==> src/rtl/debug_uart_frame_rx.sv <==
// debug_uart_frame_rx: 8N1 UART receiver with a BE EF framed calibration payload parser.
// Presents four input and four output channels, each sign-extended to W, with a frame strobe.
module debug_uart_frame_rx #(
  parameter int unsigned W   = 16,
  parameter int unsigned DIV = 12
) (
  input  logic                clk,
  input  logic                rst,
  input  logic                rx_i,
  output logic signed [W-1:0] in0,
  output logic signed [W-1:0] in1,
  output logic signed [W-1:0] in2,
  output logic signed [W-1:0] in3,
  output logic signed [W-1:0] out0,
  output logic signed [W-1:0] out1,
  output logic signed [W-1:0] out2,
  output logic signed [W-1:0] out3,
  output logic                frame_valid,
  output logic [7:0]          byte_o,
  output logic                byte_valid,
  output logic [7:0]          err_count
);

  localparam int unsigned   TW       = $clog2(DIV);
  localparam logic [TW-1:0] HalfLast = TW'(DIV / 2 - 1);
  localparam logic [TW-1:0] FullLast = TW'(DIV - 1);

  typedef enum logic [1:0] {RxIdle, RxStart, RxData, RxStop} rx_state_e;
  typedef enum logic [1:0] {Hunt1, Hunt2, Payload} parse_state_e;

  logic          sync1, sync2;
  rx_state_e     rx_state, rx_state_next;
  logic [TW-1:0] timer;
  logic [2:0]    bit_cnt;
  logic [7:0]    shift;
  logic          tick, start_det, start_ok, data_tick, stop_ok, frame_err;

  parse_state_e  p_state, p_state_next;
  logic [3:0]    idx;
  logic [7:0]    shadow [16];
  logic          frame_done;

  function automatic logic signed [W-1:0] sext(input logic [7:0] hi, input logic [7:0] lo);
    logic signed [15:0] v;
    v = {hi, lo};
    return W'(v);
  endfunction

  // Two-flop synchroniser, both flops reset high so reset never looks like a start bit
  always_ff @(posedge clk) begin
    if (rst) begin
      sync1 <= 1'b1;
      sync2 <= 1'b1;
    end else begin
      sync1 <= rx_i;
      sync2 <= sync1;
    end
  end

  // Sample point: half a bit into the start bit, then every full bit after it
  always_comb begin
    tick = 1'b0;
    if (rx_state == RxStart) begin
      tick = (timer == HalfLast);
    end else if (rx_state != RxIdle) begin
      tick = (timer == FullLast);
    end
  end

  // Bit receiver state register
  always_ff @(posedge clk) begin
    if (rst) rx_state <= RxIdle;
    else     rx_state <= rx_state_next;
  end

  // Bit receiver next-state logic
  always_comb begin
    rx_state_next = rx_state;
    unique case (rx_state)
      RxIdle:  if (!sync2) rx_state_next = RxStart;
      RxStart: if (tick) rx_state_next = sync2 ? RxIdle : RxData;
      RxData:  if (tick && bit_cnt == 3'd7) rx_state_next = RxStop;
      RxStop:  if (tick) rx_state_next = RxIdle;
      default: rx_state_next = RxIdle;
    endcase
  end

  // Bit receiver decoded strobes
  always_comb begin
    start_det = (rx_state == RxIdle) && !sync2;
    start_ok  = (rx_state == RxStart) && tick && !sync2;
    data_tick = (rx_state == RxData) && tick;
    stop_ok   = (rx_state == RxStop) && tick && sync2;
    frame_err = (rx_state == RxStop) && tick && !sync2;
  end

  // Bit timer, shift register, byte output and saturating error counter
  always_ff @(posedge clk) begin
    if (rst) begin
      timer      <= '0;
      bit_cnt    <= '0;
      shift      <= '0;
      byte_o     <= '0;
      byte_valid <= 1'b0;
      err_count  <= '0;
    end else begin
      byte_valid <= stop_ok;
      if (start_det || tick) begin
        timer <= '0;
      end else if (rx_state != RxIdle) begin
        timer <= timer + TW'(1);
      end
      if (start_ok) bit_cnt <= '0;
      if (data_tick) begin
        shift   <= {sync2, shift[7:1]};
        bit_cnt <= bit_cnt + 3'd1;
      end
      if (stop_ok) byte_o <= shift;
      if (frame_err && err_count != 8'hFF) err_count <= err_count + 8'd1;
    end
  end

  // Frame parser state register
  always_ff @(posedge clk) begin
    if (rst) p_state <= Hunt1;
    else     p_state <= p_state_next;
  end

  // Frame parser next-state logic; a framing error always drops back to hunting
  always_comb begin
    p_state_next = p_state;
    if (frame_err) begin
      p_state_next = Hunt1;
    end else if (byte_valid) begin
      unique case (p_state)
        Hunt1:   if (byte_o == 8'hBE) p_state_next = Hunt2;
        Hunt2: begin
          if (byte_o == 8'hEF)      p_state_next = Payload;
          else if (byte_o != 8'hBE) p_state_next = Hunt1;
        end
        Payload: if (idx == 4'd15) p_state_next = Hunt1;
        default: p_state_next = Hunt1;
      endcase
    end
  end

  // Frame parser decoded completion strobe
  always_comb begin
    frame_done = byte_valid && !frame_err && (p_state == Payload) && (idx == 4'd15);
  end

  // Payload index; wraps to 0 after byte 15 and is cleared by an abort
  always_ff @(posedge clk) begin
    if (rst) begin
      idx <= '0;
    end else if (frame_err) begin
      idx <= '0;
    end else if (byte_valid && p_state == Payload) begin
      idx <= idx + 4'd1;
    end
  end

  // Shadow buffer holding the partial payload
  always_ff @(posedge clk) begin
    if (byte_valid && p_state == Payload) shadow[idx] <= byte_o;
  end

  // Channel outputs, only updated when a whole payload has arrived
  always_ff @(posedge clk) begin
    if (rst) begin
      in0         <= '0;
      in1         <= '0;
      in2         <= '0;
      in3         <= '0;
      out0        <= '0;
      out1        <= '0;
      out2        <= '0;
      out3        <= '0;
      frame_valid <= 1'b0;
    end else begin
      frame_valid <= frame_done;
      if (frame_done) begin
        in0  <= sext(shadow[0], shadow[1]);
        in1  <= sext(shadow[2], shadow[3]);
        in2  <= sext(shadow[4], shadow[5]);
        in3  <= sext(shadow[6], shadow[7]);
        out0 <= sext(shadow[8], shadow[9]);
        out1 <= sext(shadow[10], shadow[11]);
        out2 <= sext(shadow[12], shadow[13]);
        out3 <= sext(shadow[14], byte_o);
      end
    end
  end

endmodule

==> config.mk <==
export PLATFORM = asap7
export DESIGN_NAME = debug_uart_frame_rx
export DESIGN_NICKNAME = d
export VERILOG_FILES = /design/src/rtl/debug_uart_frame_rx.sv
export SDC_FILE = /design/constraint.sdc
export NUM_CORES = 1
export LEC_CHECK = 0
export BUFFER_PORTS_ARGS = -buffer_cell BUFx2_ASAP7_75t_R
export CAP_MARGIN = 20
export CORE_MARGIN = 1.5
export CORE_UTILIZATION = 44
export CORNER = WC
export DETAILED_ROUTE_END_ITERATION = 8
export GPL_TIMING_DRIVEN = 0
export PLACE_DENSITY_LB_ADDON = 0.3
export SKIP_CTS_REPAIR_TIMING = 1
export SYNTH_ARGS = -nofsm -noshare
export SYNTH_HDL_FRONTEND = slang
export SYNTH_SLANG_ARGS = --single-unit
==> constraint.sdc <==
# times in ps, capacitances in fF
create_clock -name clk -period 720 [get_ports clk]
set_input_delay 216 -clock clk [delete_from_list [all_inputs] [get_ports clk]]
set_output_delay 216 -clock clk [all_outputs]
set_load 2 [all_outputs]
* After elaboration in Yosys (flattened, before gate mapping)
Memories as Yosys holds them, arrays and structs flattened. A register that Yosys moved wholly into a read port is not among the register bits.
Cells that the tools add are included.
** Storage, ports and cells
- Flip-flop bits (word level) :: 59
- Bits in writable memories :: 128
- Input port bits :: 3
- Output and inout bits :: 146
- Logic and storage cells :: 79
- Memories :: 1
** Cells by class
- $add $sub $neg :: 4
- Equal/unequal tests :: 20
- Mux-type cells :: 17
- Reductions and logical operators :: 24
** Memories
- shadow :: words 16, width 8, rd ports 15, clocked after Yosys merged registers in 15, wr ports 1, RTL line 40 : logic [7:0] shadow [16];
** Operators with widths (number)
- $mux 2 :: 9
- $eq 8x8->1 const B :: 2
- $ne 8x8->1 const B :: 2
- $logic_and 1x1->1 :: 13
- $ne 2x2->1 const B :: 6
- $add 4x1->4 const B :: 2
- $add 8x1->8 const B :: 1
- $eq 4x4->1 const B :: 2
- $pmux 2 s4 :: 1
- $reduce_and 4->1 :: 2
- $eq 2x2->1 const B :: 3
- $mux 3 :: 2
- $pmux 2 s3 :: 1
- $eq 2x1->1 const B :: 2
- $eq 4x3->1 const B :: 1
- $logic_not 2->1 :: 2
- $mux 1 :: 4
- $reduce_bool 2->1 :: 2
- $reduce_or 2->1 :: 2
- $add 3x1->3 const B :: 1
- $eq 3x3->1 const B :: 1
- $ne 3x3->1 const B :: 1
- $logic_not 1->1 :: 2
- $logic_or 1x1->1 :: 1

* Depth between registers and ports, before layout
Gate-level depths: netlist (run 1).
- Depth after elaboration :: 9
- Depth in mapped cells :: 9
- Gate-level depth less buffers :: 5

* Worst setup path after synthesis (run 1)
Ideal clock, no wire load.
- Path type :: in2reg
- Start :: in rst
- End :: reg out3[0]
- Setup time :: 27.6 ps
- Arrival :: 449.5 ps
- Data required time :: 692.4 ps
- Slack :: 242.9 ps
- Cell stages on the path :: 6
- Buffers on the path :: 4
- Cell sequence :: BUFx2 > INVx1 > BUFx2 > BUFx2 > OA211x2 > BUFx2
** RTL lines
- from (decl) :: RTL line 8 : input logic rst,
- to (signal assigned) :: RTL line 190 : out3 <= sext(shadow[14], byte_o);
- to (decl) :: RTL line 17 : output logic signed [W-1:0] out3,
No word-level cell between the ends.

* Worst setup path in the final report (run 1)
- Start :: reg byte_o[4]
- End :: out byte_o[4]
** RTL lines
- from (decl) :: RTL line 19 : output logic [7:0] byte_o,
- from (signal assigned) :: RTL line 118 : if (stop_ok) byte_o <= shift;
No word-level cell between the ends.

==> impl_metrics.csv, run 1 <==
group,metric,value,unit
layout,syn_to_final_growth,12.56,%
placed_design,gp_congestion,0.5620,
layout,stdcell_area,202.2,sq um
cts,path_clk_slew,22,ps
worst_setup_path,end_kind,"primary output",
cts,clock-sinks,291,
synthesis,yosysWarnings,1,
layout,final_net_count,1652,
worst_setup_path,cp.depth,3,
worst_setup_path,startpoint_type,"register",
hold_path,min_path_type,"reg2reg",
global_routing,grt_max_degree,11,
power_and_ir_drop,p_leak,3177,nW
floorplanning,placementRows,74,
power_and_ir_drop,power_density,3259,nW/um^2
worst_setup_path,crit_buf_inv,3,
synthesis,synth_nets,1467,
worst_setup_path,max_stage_delay,103,ps
layout,drive_above_1_share,0.4366,
detailed_routing,firstDrtPassIters,4,
outcome,status,"finished, final reports clean",
synthesis,synth-seq-area-share,0.4724,
floorplanning,die_h,23.21,um
power_and_ir_drop,irDropWorstVdd,1.320,mV
detailed_routing,drt_iter0_drc,170,
global_routing,grt_pass1_wl,5896,um
timing,fmax,1442,MHz
worst_setup_path,rr_worst_depth,8,
layout,diodes,0,
synthesis,syn-cell-area,179.6,sq um
detailed_routing,routed_wl,3912,um
global_routing,grt_overflow,0,
synthesis,yosys.area.top_type,"DFFHQNx1",
floorplanning,io_pins,149,
worst_setup_path,arrival,477,ps
placed_design,place_area,194.7,sq um
worst_setup_path,slowest_stage,"DFFHQNx1",
cts,clock-root-buffer,"BUFx4",
timing,slew_violations,0,
detailed_routing,post-route-drc-count,0,
synthesis,ys_async_sr_fraction,0,
global_routing,grt_pass1_vias,10960,
timing,hold_viol_final,0,
worst_setup_path,critPathTopFamily,"buffers and inverters",
cts,numCtsBuffers,36,
worst_setup_path,cp_common_cell,"BUFx2",
timing,fin_setup_tns,0,ps
cts,clock_latency,136,ps
hold_path,hold_depth,1,
cts,h-tree-depth,2,
floorplanning,dieWidth,23.21,um
detailed_routing,vias_per_cell,6.762,
placed_design,io_buffer_count,147,
cts,cts_tree,"done",
synthesis,synth_commonest_cells,"DFFHQNx1 (291), INVx1 (289), BUFx2 (212), NAND2x1 (166), OA211x2 (145)",
synthesis,synth_area_per_cell,0.1227,sq um
detailed_routing,ant_nets,0,
worst_setup_path,required,504,ps
floorplanning,die_area,538.5,sq um
worst_setup_path,cp_cell_sequence,"INVx1, BUFx2, BUFx2",
detailed_routing,vias,12260,
run,cap_violations,0,
timing,skew,9.294,ps
synthesis,ys_ff_latch,291,
synthesis,syn_inst,1464,
worst_setup_path,path_max_fanout,10,
cts,cts_max_path_buffers,3,
timing,worst_slew_pin_slew,149.2,ps
synthesis,synth_area_leaders,"DFFHQNx1 (47%), OA211x2 (9.4%), BUFx2 (8.6%), NAND2x1 (8.1%), OA21x2 (7.0%)",
placed_design,dp.final_hpwl,2878,um
timing,rsz0062_at_grt,"no",
synthesis,yosysTopAreaCellShare,0.4724,
worst_setup_path,worstSetupPathType,"reg2out",
timing,slew_headroom,0.5337,
synthesis,synth_cell_types,28,
global_routing,grt_usage,0.08549,
synthesis,synth_most_common_cell,"DFFHQNx1",
timing,setup_viol,0,
timing,post-route-min-period,693.4,ps
floorplanning,start_util,0.4464,
floorplanning,core,402.4,sq um
synthesis,ys.flop_type,"DFFHQNx1",
timing,fin_crit_sh,0.9631,
detailed_routing,wl_per_cell,2.158,um
==> layout make-up <==
cell class                      instances  area, sq um
Sequential cell                       291        84.86
Buffer                                232        17.53
Tap cell                              148        4.316
Timing Repair Buffer                  147        10.72
Clock buffer                           52        7.377
Inverter                              289        12.64
Multi-Input combinational cell        652        64.62
Clock inverter                          2       0.1458
Fill cell                            2142        200.2
==> stage by stage <==
| stage | total power, mW | utilization | setup WS (ps) | hold WS (ps) | std cells |
|---|---|---|---|---|---|
| finish | 0.6590 | 0.5024 | 26.58 | 70.12 | 1813 |
| global route | 0.6752 | 0.5024 | 10.24 | 73.48 | 1813 |
| CTS | 0.6616 | 0.5024 | 27.60 | 70.49 | 1813 |
| detailed placement | 0.3999 | 0.4837 | 176.0 | 70.13 | 1759 |
| global placement | 0.3999 | 0.4837 | 175.3 | 67.81 | 1759 |
| floorplan | 0.3983 | - | 242.9 | 67.36 | 1464 |
==> kinds of logic (layout without fill, tap and decap cells) <==
group,count (synthesis),after routing,share of synthesized area
XOR/XNOR,6,6,0.005357
flip-flops,291,291,0.4724
buffers and inverters,521,722,0.1679
AND/OR/NAND/NOR,343,343,0.1693
AO/OA/AOI/OAI,303,303,0.1850
==> worst reg2reg max path: stages, from the launching register on <==
cell,delay [ps]
DFFHQNx1,100
INVx1,28
OR5x1,89
OR3x2,70
BUFx4f,47
BUFx3,55
NAND2x1,24
OA211x2,41
BUFx2,26
==> state kept, by name, summed over array words and instances, names as in the netlist, 2 cells and up <==
name / cells
shadow: 120
in0: 16
in1: 16
in2: 16
in3: 16
out0: 16
out1: 16
out2: 16
out3: 16
byte_o: 8
err_count: 8
shift: 8
idx: 4
timer: 4
bit_cnt: 3
p_state: 2
rx_state: 2
==> per-layer routing <==
metal / part of all wire / track usage / vias up / routed length [um]
M3: 0.46 / 0.1697 / 648 / 1802
M2: 0.41 / 0.2066 / 6594 / 1607
M1: - / - / 4879 / -
M6: 0 / 0 / 2 / 0
M4: 0.10 / 0.02503 / 135 / 392
M5: 0.028 / 0.01488 / 2 / 109
M7: 0 / 0 / - / 0
==> layout by cell type, fill, tap and decap left out, drive strengths merged, types with 2 or more instances in the layout <==
master and count:
OR4 11, AOI21 4, AND5 3, OAI21 5, OR5 5, OA21 124, OA211 145, AOI211 2
OR3 109, DFFHQN 291, NOR2 19, OR2 7, BUF 431, NAND2 166, XNOR2 5, AND3 12
AND2 11, INV 291, AO21 19
==> report_power, final <==
group | switching [mW] | internal [mW] | leakage, nW | total, mW
combinational | 0.00429 | 0.00194 | 2310 | 0.00854
sequential | 0.000153 | 0.378 | 729 | 0.379
clock | 0.125 | 0.147 | 134 | 0.272
==> final timing paths <==
path                                         startpoint                   to  slack (ps)
worst max-delay path             byte_o[4]$_SDFFE_PP0P_            byte_o[4]          27
worst min-delay path                   sync1$_SDFF_PP1_     sync2$_SDFF_PP1_          70
worst min register to register         sync1$_SDFF_PP1_     sync2$_SDFF_PP1_          70
worst max register to register  p_state[0]$_SDFFE_PP0P_  in1[6]$_SDFFE_PP0P_         218
Note: power is estimated with default switching activity, not from simulation.
==> inputs of run 2 (changes only) <==
--- a/config.mk
+++ b/config.mk
@@ -5,6 +5,7 @@
 export SDC_FILE = /design/constraint.sdc
 export NUM_CORES = 1
 export LEC_CHECK = 0
+export ABC_AREA = 1
 export BUFFER_PORTS_ARGS = -buffer_cell BUFx2_ASAP7_75t_R
 export CAP_MARGIN = 20
 export CORE_MARGIN = 1.5
==> run 2 against run 1 <==
  * Utilization up 0.30 points
  * Power rose by 4.7%
  * Critical path type unchanged
  * Clock power is 6% higher
==> impl_metrics.csv, run 2 <==
group,metric,value,unit
synthesis,synth_cell_types,32,
synthesis,syn-cell-area,181.7,sq um
synthesis,synth_area_leaders,"DFFHQNx1 (47%), AOI21x1 (13%), OAI21x1 (9.1%), NOR2x1 (6.8%), INVx1 (6.7%)",
placed_design,io_buffer_count,148,
layout,drive_above_1_share,0.2214,
timing,fin_setup_tns,0,ps
worst_setup_path,required,504,ps
cts,path_clk_slew,22,ps
detailed_routing,routed_wl,3658,um
placed_design,place_area,196.8,sq um
detailed_routing,vias,11400,
floorplanning,placementRows,74,
layout,multiInputGateArea,76.49,sq um
detailed_routing,post-route-drc-count,0,
layout,mostFrequentLayoutCells,"DFFHQNx1 (291), INVx1 (280), BUFx2 (207)",
worst_setup_path,path_max_fanout,8,
worst_setup_path,critPathLaunch,"byte_o[4]$_SDFFE_PP0P_",
power_and_ir_drop,power_density,3364,nW/um^2
timing,fin_crit_sh,0.8383,
synthesis,synth_most_common_cell,"DFFHQNx1",
cts,clock_latency,142,ps
layout,fin_util,0.5054,
worst_setup_path,slowest_stage,"DFFHQNx1",
timing,setup_viol,0,
layout,fillCellCount,2140,
timing,slew_violations,0,
hold_path,hold_depth,1,
cts,clock-sinks,291,
layout,final_common_cell,"DFFHQNx1",
synthesis,ys.flop_type,"DFFHQNx1",
placed_design,dp.final_hpwl,2761,um
synthesis,synth_commonest_cells,"DFFHQNx1 (291), INVx1 (280), AOI21x1 (195), NOR2x1 (142), OAI21x1 (141)",
cts,numCtsBuffers,37,
synthesis,ys_ff_latch,291,
hold_path,hold_start,"sync1$_SDFF_PP1_",
cts,clock-root-buffer,"BUFx4",
cts,cts_tree,"done",
layout,diodes,0,
power_and_ir_drop,irDropWorstVdd,1.049,mV
worst_setup_path,reg2reg_from,"p_state[1]$_SDFFE_PP0P_",
floorplanning,dieWidth,23.32,um
global_routing,grt_usage,0.08191,
timing,worst_slew_pin_slew,168.9,ps
detailed_routing,firstDrtPassIters,4,
cts,h-tree-depth,2,
timing,skew,9.989,ps
detailed_routing,vias_per_cell,6.561,
layout,largest_reg_flops,120,
power_and_ir_drop,p_leak,2774,nW
placed_design,pre_cts_slack,206.7,ps
synthesis,yosysWarnings,1,
synthesis,synth-seq-area-share,0.4670,
floorplanning,start_util,0.4479,
worst_setup_path,startpoint_type,"register",
layout,regArea,84.86,sq um
outcome,status,"finished, final reports clean",
timing,hold_viol_final,0,
synthesis,yosys.area.top_type,"DFFHQNx1",
run,cap_violations,0,
synthesis,syn_inst,1383,
worst_setup_path,arrival,388,ps
floorplanning,io_pins,149,
worst_setup_path,max_stage_delay,73,ps
synthesis,synth_area_per_cell,0.1314,sq um
global_routing,grt_pass1_wl,5667,um
detailed_routing,drt_iter0_drc,227,
worst_setup_path,rr_worst_depth,9,
placed_design,gp_congestion,0.5523,
layout,top_register,"shadow",
synthesis,yosysTopAreaCellShare,0.4670,
global_routing,grt_max_degree,11,
layout,final_net_count,1573,
global_routing,grt_pass1_vias,10680,
floorplanning,core,405.7,sq um
layout,syn_to_final_growth,12.84,%
floorplanning,die_h,23.32,um
synthesis,synth_nets,1386,
worst_setup_path,worstSetupPathType,"reg2out",
cts,cts_max_path_buffers,3,
floorplanning,die_area,543.9,sq um
timing,post-route-min-period,603.6,ps
worst_setup_path,cp_common_cell,"BUFx2",
synthesis,ys_async_sr_fraction,0,
worst_setup_path,end_kind,"primary output",
timing,slew_headroom,0.4722,
worst_setup_path,cp_cell_sequence,"BUFx2, INVx1, BUFx2",
timing,layout_setup_ws,116.4,ps
hold_path,min_path_type,"reg2reg",
detailed_routing,wl_per_cell,2.105,um
timing,fmax,1657,MHz
layout,stdcell_area,205.0,sq um
timing,rsz0062_at_grt,"no",
detailed_routing,ant_nets,0,
global_routing,grt_overflow,0,
[run 2: changes by cell type after synthesis, sizes merged, moves of 14 or more]
cell	previous run	this run
AOI21	4	195
OR3	109	2
NOR2	19	146
BUF	232	87
OA211	145	0
OA21	124	9
NAND3	0	14
AND3	12	43
AO21	19	99
NAND2	166	37
OAI21	5	141
[run 2: per-stage QoR]
step	instances	hold slack (ps)	total power [mW]
after global placement	1679	67.54	0.4138
after floorplan	1383	67.36	0.4111
after global routing	1738	72.25	0.7085
final	1738	68.02	0.6897
after CTS	1738	68.11	0.6938
after detailed placement	1679	67.80	0.4139
[run 2: critical path, delay by kind of cell, from the launching register on]
| kind | cells | cell delay (ps) |
|---|---|---|
| flops | 1 | 73 |
| buf+inv | 3 | 173 |
[run 2: worst paths after layout]
path	endpoint	slack [ps]
min	sync2$_SDFF_PP1_	68
min reg2reg	sync2$_SDFF_PP1_	68
max	byte_o[4]	116
max reg2reg	out1[14]$_SDFFE_PP0P_	254
[run 2: logic make-up (layout without fill, tap and decap cells)]
| kind of cell | after synthesis | after routing | share of synthesized area |
|---|---|---|---|
| XOR/XNOR | 12 | 12 | 0.01059 |
| AND/OR/NAND/NOR | 264 | 264 | 0.1408 |
| AO/OA/AOI/OAI | 445 | 445 | 0.2695 |
| buffers and inverters | 371 | 578 | 0.1121 |
| flip-flops | 291 | 291 | 0.4670 |
[run 2: metal layers]
layer	part of all wire	wire length, um	GRT usage	vias to the layer above
M6	0.00055	2	0	0
M2	0.41	1517	0.1947	6077
M3	0.47	1725	0.1625	505
M1	-	-	-	4685
M4	0.084	308	0.02375	134
M7	0	0	0	-
M5	0.028	104	0.01835	2
[run 2: cell type report]
| class | instances | share of cell area |
|---|---|---|
| sequential | 291 | 0.4139 |
| multi-input combinational | 721 | 0.3730 |
| inverter | 284 | 0.06108 |
| timing repair buffer | 148 | 0.05262 |
| clock buffer | 57 | 0.03939 |
| buffer | 87 | 0.03826 |
| tap | 148 | 0.02105 |
| clock inverter | 2 | 0.0007111 |
[run 2: power by group]
group	total (mW)	internal [mW]	leakage, nW	switching [mW]
sequential	0.379	0.378	729	0.000555
combinational	0.0217	0.00704	1900	0.0127
clock	0.289	0.160	146	0.129
total	0.690	0.545	2770	0.142
